===== config.mk =====
export PLATFORM = ihp-sg13g2
export DESIGN_NAME = opcode_handshake_ctrl_flat
export DESIGN_NICKNAME = d
export VERILOG_FILES = /design/src/rtl/opcode_handshake_ctrl_if.sv /design/src/rtl/opcode_handshake_ctrl.sv /design/src/flat_wrapper.sv
export SDC_FILE = /design/constraint.sdc
export NUM_CORES = 1
export LEC_CHECK = 0
export ABC_CLOCK_PERIOD_IN_PS = 800
export BUFFER_PORTS_ARGS = -buffer_cell sg13g2_buf_2
export CAP_MARGIN = 25
export CORE_UTILIZATION = 47
export DETAILED_ROUTE_END_ITERATION = 7
export GPL_TIMING_DRIVEN = 0
export PLACE_DENSITY = 0.8
export SKIP_CTS_REPAIR_TIMING = 1
export SYNTH_ARGS = -nofsm -noshare
export SYNTH_HDL_FRONTEND = slang
export SYNTH_SLANG_ARGS = --single-unit

===== constraint.sdc =====
create_clock -name clk -period 0.8 [get_ports clk]
set_input_delay 0.08 -clock clk [delete_from_list [all_inputs] [get_ports clk]]
set_output_delay 0.08 -clock clk [all_outputs]
set_load 0.01 [all_outputs]

===== src/rtl/opcode_handshake_ctrl_if.sv =====
// opcode_handshake_ctrl_if
//   Bundles the command, downstream req/ack, data valid/ready and status
//   signals of opcode_handshake_ctrl.
//
//   modport master : the controller itself (drives cmd_ready, opcode, state,
//                    req, valid, out_data, error).
//   modport slave  : the surrounding agents (command source, downstream
//                    acknowledger, data consumer, property checker).
//
//   Signals
//     cmd_valid   command present
//     cmd_ready   controller can accept a command
//     cmd_opcode  3-bit command opcode
//     cmd_data    DATA_W command payload
//     opcode      latched opcode of the current/last command
//     state       FSM state encoding
//     req / ack   downstream request / acknowledge
//     valid/ready data valid / consumer ready
//     out_data    latched payload
//     error       sticky ack-timeout error
interface opcode_handshake_ctrl_if #(
    parameter int DATA_W = 8
);
    logic              cmd_valid;
    logic              cmd_ready;
    logic [2:0]        cmd_opcode;
    logic [DATA_W-1:0] cmd_data;
    logic [2:0]        opcode;
    logic [1:0]        state;
    logic              req;
    logic              ack;
    logic              valid;
    logic              ready;
    logic [DATA_W-1:0] out_data;
    logic              error;

    modport master (
        input  cmd_valid, cmd_opcode, cmd_data, ack, ready,
        output cmd_ready, opcode, state, req, valid, out_data, error
    );

    modport slave (
        output cmd_valid, cmd_opcode, cmd_data, ack, ready,
        input  cmd_ready, opcode, state, req, valid, out_data, error
    );
endinterface


===== src/rtl/opcode_handshake_ctrl.sv =====
// opcode_handshake_ctrl
//   Accepts one 3-bit opcode command at a time, runs a req/ack handshake with
//   a downstream agent and, for data opcodes, a valid/ready transfer of the
//   latched payload. An ack that fails to arrive within TIMEOUT req cycles
//   parks the controller in ERR with a sticky error until opcode 111 is
//   accepted.
//
//   Parameters
//     DATA_W   payload width (must match the interface DATA_W)
//     TIMEOUT  max req cycles without ack before error, must be >= 1
//
//   Ports
//     clk    rising-edge clock
//     rst_n  asynchronous active-low reset
//     bus    opcode_handshake_ctrl_if.master (command, req/ack,
//            valid/ready, opcode/state/out_data/error)
//
//   Optional build macro
//     OPCODE_HS_SVA_EN  compiles embedded concurrent assertions on the
//                       outputs; without it the logic is unchanged.
//
//   state | meaning
//   ------+---------------------------------------------------------
//   IDLE  | waiting for a command, cmd_ready=1
//   REQ   | req=1, waiting for ack, timeout counter running
//   XFER  | valid/ready transfer of out_data (optional 1-cycle gap)
//   ERR   | ack timed out, error=1, only opcode 111 leaves
module opcode_handshake_ctrl #(
    parameter int DATA_W  = 8,
    parameter int TIMEOUT = 10
) (
    input  logic                    clk,
    input  logic                    rst_n,
    opcode_handshake_ctrl_if.master bus
);

    localparam int               CNT_W    = $clog2(TIMEOUT + 1);
    localparam logic [CNT_W-1:0] CNT_LAST = CNT_W'(TIMEOUT - 1);

    typedef enum logic [1:0] {
        IDLE = 2'b00,
        REQ  = 2'b01,
        XFER = 2'b10,
        ERR  = 2'b11
    } state_t;

    state_t            st;
    logic [CNT_W-1:0]  cnt;
    logic              gap;
    logic [2:0]        op_q;
    logic [DATA_W-1:0] data_q;
    logic              req_q;
    logic              valid_q;
    logic              error_q;
    logic              accept;

    assign bus.cmd_ready = (st == IDLE) || (st == ERR);
    assign accept        = bus.cmd_valid && bus.cmd_ready;

    assign bus.state    = st;
    assign bus.opcode   = op_q;
    assign bus.out_data = data_q;
    assign bus.req      = req_q;
    assign bus.valid    = valid_q;
    assign bus.error    = error_q;

    always_ff @(posedge clk or negedge rst_n) begin
        if (!rst_n) begin
            st      <= IDLE;
            cnt     <= '0;
            gap     <= 1'b0;
            op_q    <= 3'b000;
            data_q  <= '0;
            req_q   <= 1'b0;
            valid_q <= 1'b0;
            error_q <= 1'b0;
        end else begin
            case (st)
                IDLE: begin
                    if (accept) begin
                        // Every accepted command is latched, even opcodes
                        // that do nothing further.
                        op_q   <= bus.cmd_opcode;
                        data_q <= bus.cmd_data;
                        if (bus.cmd_opcode == 3'b000 ||
                            bus.cmd_opcode == 3'b001 ||
                            bus.cmd_opcode == 3'b010) begin
                            st    <= REQ;
                            req_q <= 1'b1;
                            cnt   <= '0;
                        end
                    end
                end

                REQ: begin
                    // ack is checked first so an ack on the threshold
                    // cycle still completes the handshake.
                    if (bus.ack) begin
                        req_q <= 1'b0;
                        cnt   <= '0;
                        case (op_q)
                            3'b001: begin
                                st      <= XFER;
                                valid_q <= 1'b1;
                            end
                            3'b010: begin
                                st  <= XFER;
                                gap <= 1'b1;
                            end
                            default: st <= IDLE;
                        endcase
                    end else if (cnt == CNT_LAST) begin
                        st      <= ERR;
                        req_q   <= 1'b0;
                        error_q <= 1'b1;
                    end else begin
                        cnt <= cnt + 1'b1;
                    end
                end

                XFER: begin
                    // The gap cycle keeps valid low one extra cycle; ready
                    // seen during it has no effect.
                    if (gap) begin
                        gap     <= 1'b0;
                        valid_q <= 1'b1;
                    end else if (valid_q && bus.ready) begin
                        valid_q <= 1'b0;
                        st      <= IDLE;
                    end
                end

                ERR: begin
                    if (accept && bus.cmd_opcode == 3'b111) begin
                        error_q <= 1'b0;
                        st      <= IDLE;
                    end
                end

                default: st <= IDLE;
            endcase
        end
    end

`ifdef OPCODE_HS_SVA_EN
    // Opcode 001 does not promise ready will ever come, only that a stalled
    // beat is held.
    property p_op001_hold;
        @(posedge clk) disable iff (!rst_n)
            (bus.opcode == 3'b001 && bus.valid && !bus.ready)
                |=> (bus.valid && $stable(bus.out_data));
    endproperty

    property p_req_hold;
        @(posedge clk) disable iff (!rst_n)
            (bus.req && !bus.ack) |=> (bus.req || bus.error);
    endproperty

    property p_error_state;
        @(posedge clk) disable iff (!rst_n)
            bus.error |-> (bus.state == 2'b11);
    endproperty

    property p_req_state;
        @(posedge clk) disable iff (!rst_n)
            (bus.state == 2'b01) |-> bus.req;
    endproperty

    a_op001_hold:  assert property (p_op001_hold);
    a_req_hold:    assert property (p_req_hold);
    a_error_state: assert property (p_error_state);
    a_req_state:   assert property (p_req_state);
`endif

endmodule


===== src/flat_wrapper.sv =====
// flat-port wrapper written by rule: the top's interface ports become plain ports
module opcode_handshake_ctrl_flat 
#(
    parameter int DATA_W  = 8,
    parameter int TIMEOUT = 10
)
  (clk, rst_n, bus_cmd_valid, bus_cmd_opcode, bus_cmd_data, bus_ack, bus_ready, bus_cmd_ready, bus_opcode, bus_state, bus_req, bus_valid, bus_out_data, bus_error);
  opcode_handshake_ctrl_if #(.DATA_W(DATA_W)) bus_i ();
  input  logic clk;
  input  logic rst_n;
  input wire logic [$bits(bus_i.cmd_valid)-1:0] bus_cmd_valid;
  input wire logic [$bits(bus_i.cmd_opcode)-1:0] bus_cmd_opcode;
  input wire logic [$bits(bus_i.cmd_data)-1:0] bus_cmd_data;
  input wire logic [$bits(bus_i.ack)-1:0] bus_ack;
  input wire logic [$bits(bus_i.ready)-1:0] bus_ready;
  output wire logic [$bits(bus_i.cmd_ready)-1:0] bus_cmd_ready;
  output wire logic [$bits(bus_i.opcode)-1:0] bus_opcode;
  output wire logic [$bits(bus_i.state)-1:0] bus_state;
  output wire logic [$bits(bus_i.req)-1:0] bus_req;
  output wire logic [$bits(bus_i.valid)-1:0] bus_valid;
  output wire logic [$bits(bus_i.out_data)-1:0] bus_out_data;
  output wire logic [$bits(bus_i.error)-1:0] bus_error;
  assign bus_i.cmd_valid = bus_cmd_valid;
  assign bus_i.cmd_opcode = bus_cmd_opcode;
  assign bus_i.cmd_data = bus_cmd_data;
  assign bus_i.ack = bus_ack;
  assign bus_i.ready = bus_ready;
  assign bus_cmd_ready = bus_i.cmd_ready;
  assign bus_opcode = bus_i.opcode;
  assign bus_state = bus_i.state;
  assign bus_req = bus_i.req;
  assign bus_valid = bus_i.valid;
  assign bus_out_data = bus_i.out_data;
  assign bus_error = bus_i.error;
  opcode_handshake_ctrl #(.DATA_W(DATA_W), .TIMEOUT(TIMEOUT)) u_core (.clk(clk), .rst_n(rst_n), .bus(bus_i));
endmodule

# == Yosys cells after proc, flatten, opt, wreduce, memory -nomap -nowiden ==
# Cells that the tools add are included.
# totals
regBits,21
inputBits,16
output_inout_bits,17
elab_cells,81
# op_classes
add_sub_neg,1
eq_ne,22
muxes,31
n_reduce_logical,19
# op_table
operator,count
2-bit 2-to-1 mux,8
4-bit 2-to-1 mux,4
4-bit AND reduction,4
2-bit inequality test (second input constant),7
1-bit 2-to-1 mux,13
1-bit case mux with 2 select lines,4
2-bit case mux with 4 select lines,1
4-bit case mux with 2 select lines,1
3-bit by 1-bit equality test with 1-bit output (second input constant),2
3-bit by 2-bit equality test with 1-bit output (second input constant),2
2-bit by 1-bit inequality test with 1-bit output (second input constant),3
6-bit AND reduction,1
2-bit nonzero test,3
4-bit by 1-bit adder with 4-bit output (second input constant),1
2-bit equality test (second input constant),2
4-bit equality test (second input constant),1
3-bit equality test (second input constant),1
1-bit logical AND,3
3-bit logical NOT,1
1-bit logical OR,3
3-bit by 1-bit inequality test with 1-bit output (second input constant),1
3-bit by 2-bit inequality test with 1-bit output (second input constant),1
3-bit inequality test (second input constant),1
3-bit AND reduction,1
other kinds (4),4

# == Depth between registers and ports, before layout ==
# Gate-level depths: netlist (run 1).
# logic_depth
ltp_word,6
depth_mapped,5
ltp_nobuf,4

# == Worst setup path before layout (run 1) ==
# OpenSTA, ideal clock, no wires.
# synth_timing
path_kind,register to register
from,register u_core.st[0] (netlist: u_core.bus.state[0])
to,register u_core.op_q[2] (netlist: u_core.bus.opcode[2])
setup_time_ns,0.122
arrival_time_ns,0.772
t_required_ns,0.678
setup_slack_ns,-0.094
stages_incl_launch_ff,5
n_path_buf,2
synth_period_minus_slack_ns,0.894
cell_sequence,dfrbpq_1 buf_16 nor3_2 buf_8 mux2_1
# synth_between
elab_chain_len,4
word_cells_on_any_way,5
cone_classes,eq/ne (1); reduce/logical (4)
# synth_rtl
item,line_no,rtl
"start, declared",opcode_handshake_ctrl.sv:47,state_t st;
"start signal, assigned",opcode_handshake_ctrl.sv:69,st <= IDLE;
"start signal, assigned",opcode_handshake_ctrl.sv:88,st <= REQ;
"start signal, assigned",opcode_handshake_ctrl.sv:103,st <= XFER;
2-bit equality test / 2-bit logical NOT (equally long branches),"opcode_handshake_ctrl.sv:57, opcode_handshake_ctrl.sv:78",
1-bit logical OR,opcode_handshake_ctrl.sv:57,assign bus.cmd_ready = (st == IDLE) || (st == ERR);
1-bit logical AND,opcode_handshake_ctrl.sv:58,assign accept = bus.cmd_valid && bus.cmd_ready;
2-bit AND reduction (no source line) *,-,
"end signal, assigned",opcode_handshake_ctrl.sv:83,op_q <= bus.cmd_opcode;
"end, declared",opcode_handshake_ctrl.sv:50,logic [2:0] op_q;
# Mark *: on every way between the ends. The rest lies on a longest branch, timed or not.
# A chain may end at the register's enable or synchronous reset.

# == Worst setup path in the final report (run 1) ==
# layout_timing
from,register u_core.st[1] (netlist: u_core.bus.state[1])
to,register u_core.st[1] (netlist: u_core.bus.state[1])
# layout_between
elab_chain_len,6
word_cells_on_any_way,15
cone_classes,eq/ne (9); mux (1); reduce/logical (5)
# layout_rtl
item,line_no,rtl
2-bit equality test / 2-bit logical NOT (equally long branches),"opcode_handshake_ctrl.sv:57, opcode_handshake_ctrl.sv:78",
1-bit logical OR,opcode_handshake_ctrl.sv:57,
1-bit logical AND,opcode_handshake_ctrl.sv:58,
1-bit logical AND,opcode_handshake_ctrl.sv:134,if (accept && bus.cmd_opcode == 3'b111) begin
2-bit inequality test (no source line),-,
6-bit AND reduction (no source line),-,
# Several ways; a longest one is shown, not always the timed one.

==> results of run 1 <==
==> kinds of logic (layout without fill, tap and decap cells) <==
group                     after synthesis  count (layout)  synth area share [%]
AOI/OAI and AO/OA                      20              20                  9.66
buffers and inverters                  12              74                  7.32
muxes                                   9               9                  8.72
xor gates and xnor gates                2               2                  1.50
and+or+nand+nor                        42              42                  19.6
DFF                                    21              21                  53.2
==> worst min-delay path by stage <==
| stage | start | cells after the start | end | slack [ps] |
|---|---|---|---|---|
| 2_1_floorplan | rst_n | 0 | u_core.bus.error | 180 |
| 3_3_place_gp | bus_cmd_opcode[0] | 3 | u_core.bus.opcode[0] | 260 |
| 3_5_place_dp | bus_cmd_opcode[1] | 3 | u_core.bus.opcode[1] | 260 |
| 4_1_cts | bus_cmd_opcode[0] | 3 | u_core.bus.opcode[0] | 50 |
| 5_1_grt | bus_cmd_opcode[1] | 3 | u_core.bus.opcode[1] | 30 |
| 6_report | bus_cmd_opcode[0] | 3 | u_core.bus.opcode[0] | 50 |
==> layout make-up <==
class / count / share of cell area, %
clock buffer: 5 / 1.67
multi-input combinational: 73 / 30.4
clock inverter: 3 / 0.601
inverter: 8 / 1.60
buffer: 4 / 5.07
sequential: 21 / 38.1
timing repair buffer: 54 / 22.6
==> routing by layer <==
metal / vias to the layer above / track usage, % / part of all wire [%]
Metal2: 464 / 14.8 / 57
Metal4: 2 / 0 / 1.2
Metal5: - / 0 / 0.048
Metal3: 15 / 8.09 / 42
Metal1: 507 / - / -
==> registers in the layout, summed over array words and instances, names as in the netlist <==
signal               count
u_core.bus.valid         1
u_core.bus.opcode        3
u_core.cnt               4
u_core.bus.error         1
u_core.bus.req           1
u_core.gap               1
u_core.bus.out_data      8
u_core.bus.state         2
==> metrics by stage <==
step | setup TNS (ps) | total power (W)
final | -1670 | 0.00431
after global routing | -2500 | 0.00452
after CTS | -5010 | 0.00389
after detailed placement | -4570 | 0.00353
after global placement | -477 | 0.00344
after floorplan | -241 | 0.00300
==> power groups by stage <==
stage,logic (W),registers (W),clock network [W]
final,0.00168,0.00226,0.000372
after global routing,0.00180,0.00230,0.000422
after CTS,0.00128,0.00223,0.000381
after detailed placement,0.00127,0.00226,0
after global placement,0.00122,0.00223,0
after floorplan,0.000716,0.00229,0
==> layout by cell type, fill, tap and decap left out, drive strengths merged <==
cell,instances
nand3,3
nor2b,3
a21oi,6
nand2,8
buf,63
inv,11
o21ai,11
nor3,9
nor2,7
and3,1
nor4,3
a22oi,3
xnor2,2
mux2,9
nand2b,5
and2,1
dfrbpq,21
nand4,2
==> critical path, stage by stage, from the launching register on <==
cell and delay (ps):
dfrbpq_2 210, buf_8 80, buf_16 70, buf_16 70
buf_16 70, buf_2 100, buf_16 80, nand2b_1 80
o21ai_1 70
==> summary.txt, run 1 <==
Timing
  – Final setup margin: -150 ps
  – Max Clk Rate: 1050 MHz
  – WHS: 53.7 ps
  – Worst-margin pin slew: 223 ps
  – RSZ-0062 raised after global routing: yes
  – Tmin final: 950 ps
  – Clk_skew: 5.01 ps
  – Tcrit/Tclk final: 119%
  – Worst relative slew slack: 91.1%
  – Slew Limit Fails: 0
  – Max-fanout violation count: 0
  – Endpoints failing hold: 0
  – Final setup viols: 20

Setup path
  – RR Startpoint: u_core.bus.state[1]
  – CP Max Fanout: 5
  – Critical Path Start: u_core.bus.state[1]
  – Setup crit end: u_core.bus.state[1]
  – Crit path required time: 880 ps
  – R2R cell count: 8
  – Crit path kind: flop to flop
  – RR Endpoint: u_core.bus.state[1]
  – Crit path arrival time: 1030 ps
  – Startpoint Class: flop
  – CP Capture Type: flop
  – FF-to-FF setup slack: -150 ps

Layout
  – Final Instance Area: 2720 µm²
  – Layout Utilization: 70.4%
  – Inserted Diodes: 0
  – Area growth syn-to-layout: 40.5%
  – # fillers: 161
  – Register Area: 1040 µm²
  – Area of the multi-input gates: 826 µm²
  – Final nets: 183
  – Final cell count without fillers: 168
  – Share of layout cells above drive strength 1: 39.3%

Detailed routing
  – Vias after detailed routing: 988
  – Detailed Route WL: 4150 µm
  – Initial DRC Count: 72
  – Wire per inst: 24.7 µm
  – Metal2 WL: 2350 µm
  – Drt pass-1 iters: 4
  – Routed Antenna Nets: 0
  – DR vias/cell: 5.88
  – Metal3 routed WL: 1740 µm
  – WL Metal4: 51 µm
  – DRC: 0

Global routing
  – Vias in the first global route: 925
  – Grt ovf: 0
  – Initial antenna violation count: 0
  – Largest net degree at the start of global routing: 9
  – Total track usage: 5.52%
  – First-pass GRT wire length: 5800 µm

Die
  – Num ports: 33
  – Die H: 99.2 µm
  – FP Rows: 16
  – Core area: 3860 µm²
  – Starting density of the core: 50.1%
  – Tap cell count: 0
  – Die area: 9830 µm²
  – Die width: 99.2 µm

Place
  – Routability cong.: 0.454
  – HPWL Detailed: 2960 µm
  – Dpl cells: 144
  – Port bufs: 32
  – Setup WS pre-CTS: -365 ps
  – Placed Area: 2270 µm²

Pwr
  – Switch Pwr: 0.00117 W
  – Sequential power share: 52.4%
  – Clk pwr share: 8.6%
  – Leakage: 98.6 nW
  – Peak supply drop: 8.89 mV
  – PD cells: 1580 nW/µm²
  – Comb power frac: 39.0%
  – Sw frac: 27.2%
  – Int Pwr: 0.00314 W

Logic synthesis
  – Most used DFF post-synth: dfrbpq_1
  – Most frequent cell after synthesis: dfrbpq_1
  – Synth top cells by count: dfrbpq_1, o21ai_1, inv_1, nand2_1, nor3_1
  – YS warnings: 1
  – Yosys reg bits: 21
  – Top cells by area, synth: dfrbpq_1, mux2_1, o21ai_1, nor3_1, mux2_2
  – Syn Nets: 122
  – Synth Instances: 106
  – Register area share after synthesis: 53.2%
  – Synth area leader: dfrbpq_1
  – Post-Syn Area: 1930 µm²
  – Top-area cell type share of the netlist area: 53.2%
  – Cell variety after synth: 23
  – Mean Syn Cell Area: 18.2 µm²

Clocking
  – Clock Tree Buf Depth: 2
  – Worst-path clk slew: 60 ps
  – CTS buffer count: 5
  – Worst-Skew Late Latency: 200 ps
  – CTS tree: done
  – CTS Root Cell: buf_2
  – Num Clock Sinks: 21
  – Htree depth: 2

Flow run
  – Max_cap viols: 0

Run status
  – Status: finished with violations
  – Failing checks: negative setup slack

Hold path
  – Worst Hold Class: input pin to flop
Power figures use the tool's default switching activity.
==> inputs of run 2 (changes only) <==
ABC_CLOCK_PERIOD_IN_PS = 1200   (was 800)
CORE_AREA = 18 18 81 84   (was unset)
CORE_UTILIZATION = unset   (was 47)
DIE_AREA = 0 0 99 102   (was unset)
SLEW_MARGIN = 5   (was unset)
clock period = 1.2 ns   (was 0.8 ns; I/O delays follow)
==> summary.txt, run 2 (synthesized netlist as in run 1, its figures left out) <==
Timing
  – Tcrit/Tclk final: 92.8%
  – Max-fanout violation count: 0 (unchanged)
  – Max Clk Rate: 898 MHz
  – RSZ-0062 raised after global routing: no (was yes)
  – Setup TNS: 0 ps (was -1670 ps)
  – Worst relative slew slack: 90.7% (was 91.1%)
  – Slew Limit Fails: 0 (unchanged)
  – Final setup viols: 0 (was 20)
  – Clk_skew: 5.21 ps (was 5.01 ps)
  – WHS: 92.1 ps (was 53.7 ps)
  – Endpoints failing hold: 0 (unchanged)
  – Tmin final: 1110 ps
  – Worst-margin pin slew: 234 ps (was 223 ps)

Detailed routing
  – Routed Antenna Nets: 0 (unchanged)
  – DRC: 0 (unchanged)
  – Initial DRC Count: 87 (was 72)
  – DR vias/cell: 5.97 (was 5.88)
  – Detailed Route WL: 3530 µm (was 4150 µm)
  – Vias after detailed routing: 913 (was 988)
  – Wire per inst: 23.0 µm (was 24.7 µm)
  – Drt pass-1 iters: 4 (unchanged)

Setup path
  – Cell Chain, Critical Path: buf_4, buf_4, buf_4, buf_4, xnor2_1, buf_2 (was buf_8, buf_16, buf_16, buf_16, buf_2, buf_16, nand2b_1, o21ai_1)
  – Bufs and invs on worst path: 5 (was 6)
  – CP Capture Type: output pin (was flop)
  – Crit path arrival time: 990 ps (was 1030 ps)
  – Crit path kind: flop to output pin (was flop to flop)
  – Startpoint Class: flop (unchanged)
  – Worst path depth: 6 (was 8)
  – Crit path largest cell delay: 210 ps (about the same)
  – Critical-path top delay cell: dfrbpq_2 (unchanged)
  – FF-to-FF setup slack: 160 ps (was -150 ps)
  – Crit path required time: 1080 ps (was 880 ps)
  – R2R cell count: 5 (was 8)
  – Most frequent CP cell: buf_4 (was buf_16)
  – Crit-path leading delay family: buffers and inverters (unchanged)
  – CP Max Fanout: 8 (was 5)

Die
  – Die area: 10100 µm² (was 9830 µm²)
  – Num ports: 33 (unchanged)
  – Starting density of the core: 48.2% (was 50.1%)
  – FP Rows: 17 (was 16)
  – Core area: 4010 µm² (was 3860 µm²)
  – Die H: 102 µm (was 99.2 µm)
  – Tap cell count: 0 (unchanged)
  – Die width: 99 µm (was 99.2 µm)

Clocking
  – Worst-path clk slew: 60 ps (about the same)
  – Clock Tree Buf Depth: 2 (unchanged)
  – Worst-Skew Late Latency: 200 ps (about the same)
  – Htree depth: 2 (unchanged)
  – CTS tree: done (unchanged)
  – CTS buffer count: 5 (unchanged)
  – CTS Root Cell: buf_2 (unchanged)
  – Num Clock Sinks: 21 (unchanged)

Layout
  – Leading cell types in the layout, fill and taps excluded: buf_2, dfrbpq_1, inv_1, o21ai_1 (was buf_2, dfrbpq_1, buf_1)
  – Share of layout cells above drive strength 1: 32.0% (was 39.3%)
  – Area growth syn-to-layout: 21.7% (was 40.5%)
  – Commonest non-fill, non-tap cell in the layout: buf_2 (unchanged)
  – Final nets: 168 (was 183)
  – # fillers: 226 (was 161)
  – Inserted Diodes: 0 (unchanged)
  – Max reg flops: 8 (unchanged)

Flow run
  – Max_cap viols: 0 (unchanged)

Hold path
  – Worst Hold Class: input pin to flop (unchanged)
  – Hold path cells: 3 (unchanged)

Run status
  – Status: completed (was finished with violations)

Pwr
  – PD cells: 1090 nW/µm² (was 1580 nW/µm²)
  – Leakage: 116 nW (was 98.6 nW)
  – Peak supply drop: 3.47 mV (was 8.89 mV)

Place
  – Port bufs: 32 (unchanged)
  – Routability cong.: 0.460 (was 0.454)
  – HPWL Detailed: 2810 µm (was 2960 µm)

Global routing
  – Vias in the first global route: 985 (was 925)
  – Largest net degree at the start of global routing: 9 (unchanged)
  – Initial antenna violation count: 0 (unchanged)
  – Grt ovf: 0 (unchanged)
  – Total track usage: 5.37% (was 5.52%)
  – First-pass GRT wire length: 5860 µm (was 5800 µm)
==> run 2: changes by cell type in the layout (fill, tap and decap cells not counted), sizes merged <==
cell / change
buf: -15
==> run 2: final cells by class <==
type	count	area, µm²	area share [%]
multi-input cells	73	764	32.5
flip-flops and latches	21	1030	43.8
clock buffers	5	45.4	1.93
clock inverters	3	16.3	0.694
plain buffers	4	98.0	4.16
inverters	8	43.5	1.85
repair buffers	39	356	15.1
==> run 2: worst paths after layout <==
kind	start	to
setup / recovery	u_core.bus.state[1]	bus_cmd_ready
hold / removal	bus_cmd_opcode[0]	u_core.bus.opcode[0]
setup reg to reg	u_core.bus.state[0]	u_core.bus.out_data[7]
hold reg to reg	u_core.bus.error	u_core.bus.error
max in group asynchronous	rst_n	u_core.bus.out_data[4]
min in group asynchronous	rst_n	u_core.bus.req
==> run 2: metrics by stage <==
stage               instances  total power [W]  setup slack (ps)  util, %  instance area (µm²)
floorplan                 106          0.00200               306        -                 1930
global placement          138          0.00229               284     55.5                 2220
detailed placement        144          0.00234              53.8     56.6                 2270
CTS                       152          0.00258              -126     58.1                 2330
global route              153          0.00274              3.83     58.7                 2350
finish                    153          0.00257              87.0     58.7                 2350
==> run 2: worst reg2reg max path: stages, from the launching register on <==
cell      delay (ps)
dfrbpq_1         220
buf_16           100
nor3_2           120
buf_8            100
buf_1            180
mux2_1           210
==> run 2: where the power goes <==
part	total, W	internal, W	switching [W]
sequential	0.00148	0.00134	0.000146
clock	0.000243	0.0000908	0.000152
combinational	0.000847	0.000467	0.000380
total	0.00257	0.00190	0.000678
==> run 2: metal layers <==
layer   part of all wire, %  wire length, µm  track usage [%]
Metal3                   47             1670             9.07
Metal5                    0                0                0
Metal2                   50             1770             12.7
Metal4                  2.3               82                0
==> inputs of run 3 (changes only) <==
BUFFER_PORTS_ARGS = unset   (was -buffer_cell sg13g2_buf_2)
DONT_BUFFER_PORTS = 1   (was unset)
PLACE_DENSITY = 0.67   (was 0.8)
==> summary.txt, run 3 (synthesized netlist as in run 1, its figures left out) <==
Detailed routing
  – Initial DRC Count: 66 (was 87)
  – DRC: 0 (unchanged)
  – Drt pass-1 iters: 4 (unchanged)
  – Vias after detailed routing: 794 (was 913)
  – Metal2 WL: 2020 µm (was 1770 µm)
  – Metal3 routed WL: 1410 µm (was 1670 µm)
  – DR vias/cell: 6.46 (was 5.97)
  – Routed Antenna Nets: 0 (unchanged)
  – Detailed Route WL: 3480 µm (was 3530 µm)
  – WL Metal4: 53 µm (was 82 µm)
  – Top sig layer: Metal4 (unchanged)
  – Wire per inst: 28.3 µm (was 23.0 µm)

Die
  – Num ports: 33 (unchanged)
  – Starting density of the core: 48.2% (unchanged)
  – Core area: 4010 µm² (unchanged)
  – Die area: 10100 µm² (unchanged)
  – FP Rows: 17 (unchanged)
  – Die H: 102 µm (unchanged)
  – Tap cell count: 0 (unchanged)
  – Die width: 99 µm (unchanged)

Layout
  – Area growth syn-to-layout: 9.76% (was 21.7%)
  – # fillers: 232 (was 226)
  – Share of layout cells above drive strength 1: 13.8% (was 32.0%)
  – Inserted Diodes: 0 (unchanged)
  – Final cell count without fillers: 123 (was 153)
  – Leading cell types in the layout, fill and taps excluded: dfrbpq_1, inv_1, o21ai_1 (was buf_2, dfrbpq_1, inv_1, o21ai_1)
  – Commonest non-fill, non-tap cell in the layout: dfrbpq_1 (was buf_2)
  – Final nets: 138 (was 168)
  – Register Area: 1030 µm² (unchanged)
  – Area of the multi-input gates: 764 µm² (unchanged)
  – Final Instance Area: 2120 µm² (was 2350 µm²)
  – Max reg flops: 8 (unchanged)

Place
  – Dpl cells: 109 (was 144)
  – HPWL Detailed: 2690 µm (was 2810 µm)
  – Placed Area: 1960 µm² (was 2270 µm²)
  – Port bufs: 0 (was 32)
  – Routability cong.: 0.457 (was 0.460)
  – Setup WS pre-CTS: -8.61 ps (was 53.8 ps)

Pwr
  – PD cells: 1140 nW/µm² (was 1090 nW/µm²)
  – Peak supply drop: 3.65 mV (was 3.47 mV)
  – Leakage: 129 nW (was 116 nW)

Clocking
  – CTS buffer count: 5 (unchanged)
  – Htree depth: 2 (unchanged)
  – CTS tree: done (unchanged)
  – CTS Root Cell: buf_2 (unchanged)
  – Num Clock Sinks: 21 (unchanged)
  – Worst-path clk slew: 70 ps (was 60 ps)
  – Worst-Skew Late Latency: 210 ps (was 200 ps)
  – Clock Tree Buf Depth: 2 (unchanged)

Timing
  – Endpoints failing hold: 0 (unchanged)
  – Tcrit/Tclk final: 91.2% (was 92.8%)
  – Clk_skew: 7.81 ps (was 5.21 ps)
  – Slew Limit Fails: 0 (unchanged)
  – Setup TNS: 0 ps (unchanged)
  – WHS: 35.3 ps (was 92.1 ps)
  – Tmin final: 1090 ps (was 1110 ps)
  – Final setup viols: 0 (unchanged)
  – Max-fanout violation count: 1 (was 0)
  – Worst-margin pin slew: 563 ps (was 234 ps)
  – Final setup margin: 106 ps (was 87.0 ps)
  – RSZ-0062 raised after global routing: no (unchanged)
  – Max Clk Rate: 914 MHz (was 898 MHz)
  – Worst relative slew slack: 77.5% (was 90.7%)

Setup path
  – RR Startpoint: u_core.bus.state[0] (unchanged)
  – Startpoint Class: flop (unchanged)
  – Crit path arrival time: 970 ps (was 990 ps)
  – Critical Path Start: u_core.bus.state[1] (unchanged)
  – Crit path kind: flop to output pin (unchanged)
  – CP Max Fanout: 8 (unchanged)
  – Crit path required time: 1080 ps (about the same)
  – CP Capture Type: output pin (unchanged)

Flow run
  – Max_cap viols: 0 (unchanged)

Hold path
  – Hold Crit Start: bus_cmd_data[0] (was bus_cmd_opcode[0])
  – Worst Hold Class: input pin to flop (unchanged)

Global routing
  – First-pass GRT wire length: 5540 µm (was 5860 µm)
  – Grt ovf: 0 (unchanged)
  – Largest net degree at the start of global routing: 22 (was 9)
  – Total track usage: 5.35% (was 5.37%)
  – Vias in the first global route: 810 (was 985)
  – Initial antenna violation count: 0 (unchanged)

Run status
  – Status: finished with violations (was completed)
  – Failing checks: max-fanout violations
[run 3: final timing paths]
check                      slack [ps]                endpoint  depth (start not counted)
min in group asynchronous         900           u_core.cnt[3]                          1
max                               110           bus_cmd_ready                          5
min reg2reg                       340              u_core.gap                          2
max reg2reg                       130  u_core.bus.out_data[5]                          5
max in group asynchronous         270  u_core.bus.out_data[1]                          1
min                                40  u_core.bus.out_data[0]                          1
[run 3: metal layers]
metal	GRT usage, %	vias up
Metal5	0	-
Metal4	0	0
Metal3	7.32	10
Metal2	14.9	364
Metal1	-	420
[run 3: critical path, stage by stage (launching register included)]
cell	delay [ps]
dfrbpq_2	230
buf_4	110
buf_4	110
buf_4	110
buf_8	80
xnor2_1	140
[run 3: through the flow]
stage	power, W	util (%)
6_report	0.00242	52.9
5_1_grt	0.00256	52.9
4_1_cts	0.00240	50.3
3_5_place_dp	0.00216	48.8
3_3_place_gp	0.00212	48.2
2_1_floorplan	0.00200	-
[run 3: power by group]
part           internal [W]  switching [W]
sequential          0.00134       0.000223
clock             0.0000907       0.000155
combinational      0.000345       0.000263
[run 3: area by class of cell]
class,count,share of cell area (%)
Sequential cell,21,48.5
Multi-Input combinational cell,73,36.0
Timing Repair Buffer,9,5.90
Buffer,4,4.62
Clock buffer,5,2.14
Inverter,8,2.05
Clock inverter,3,0.769
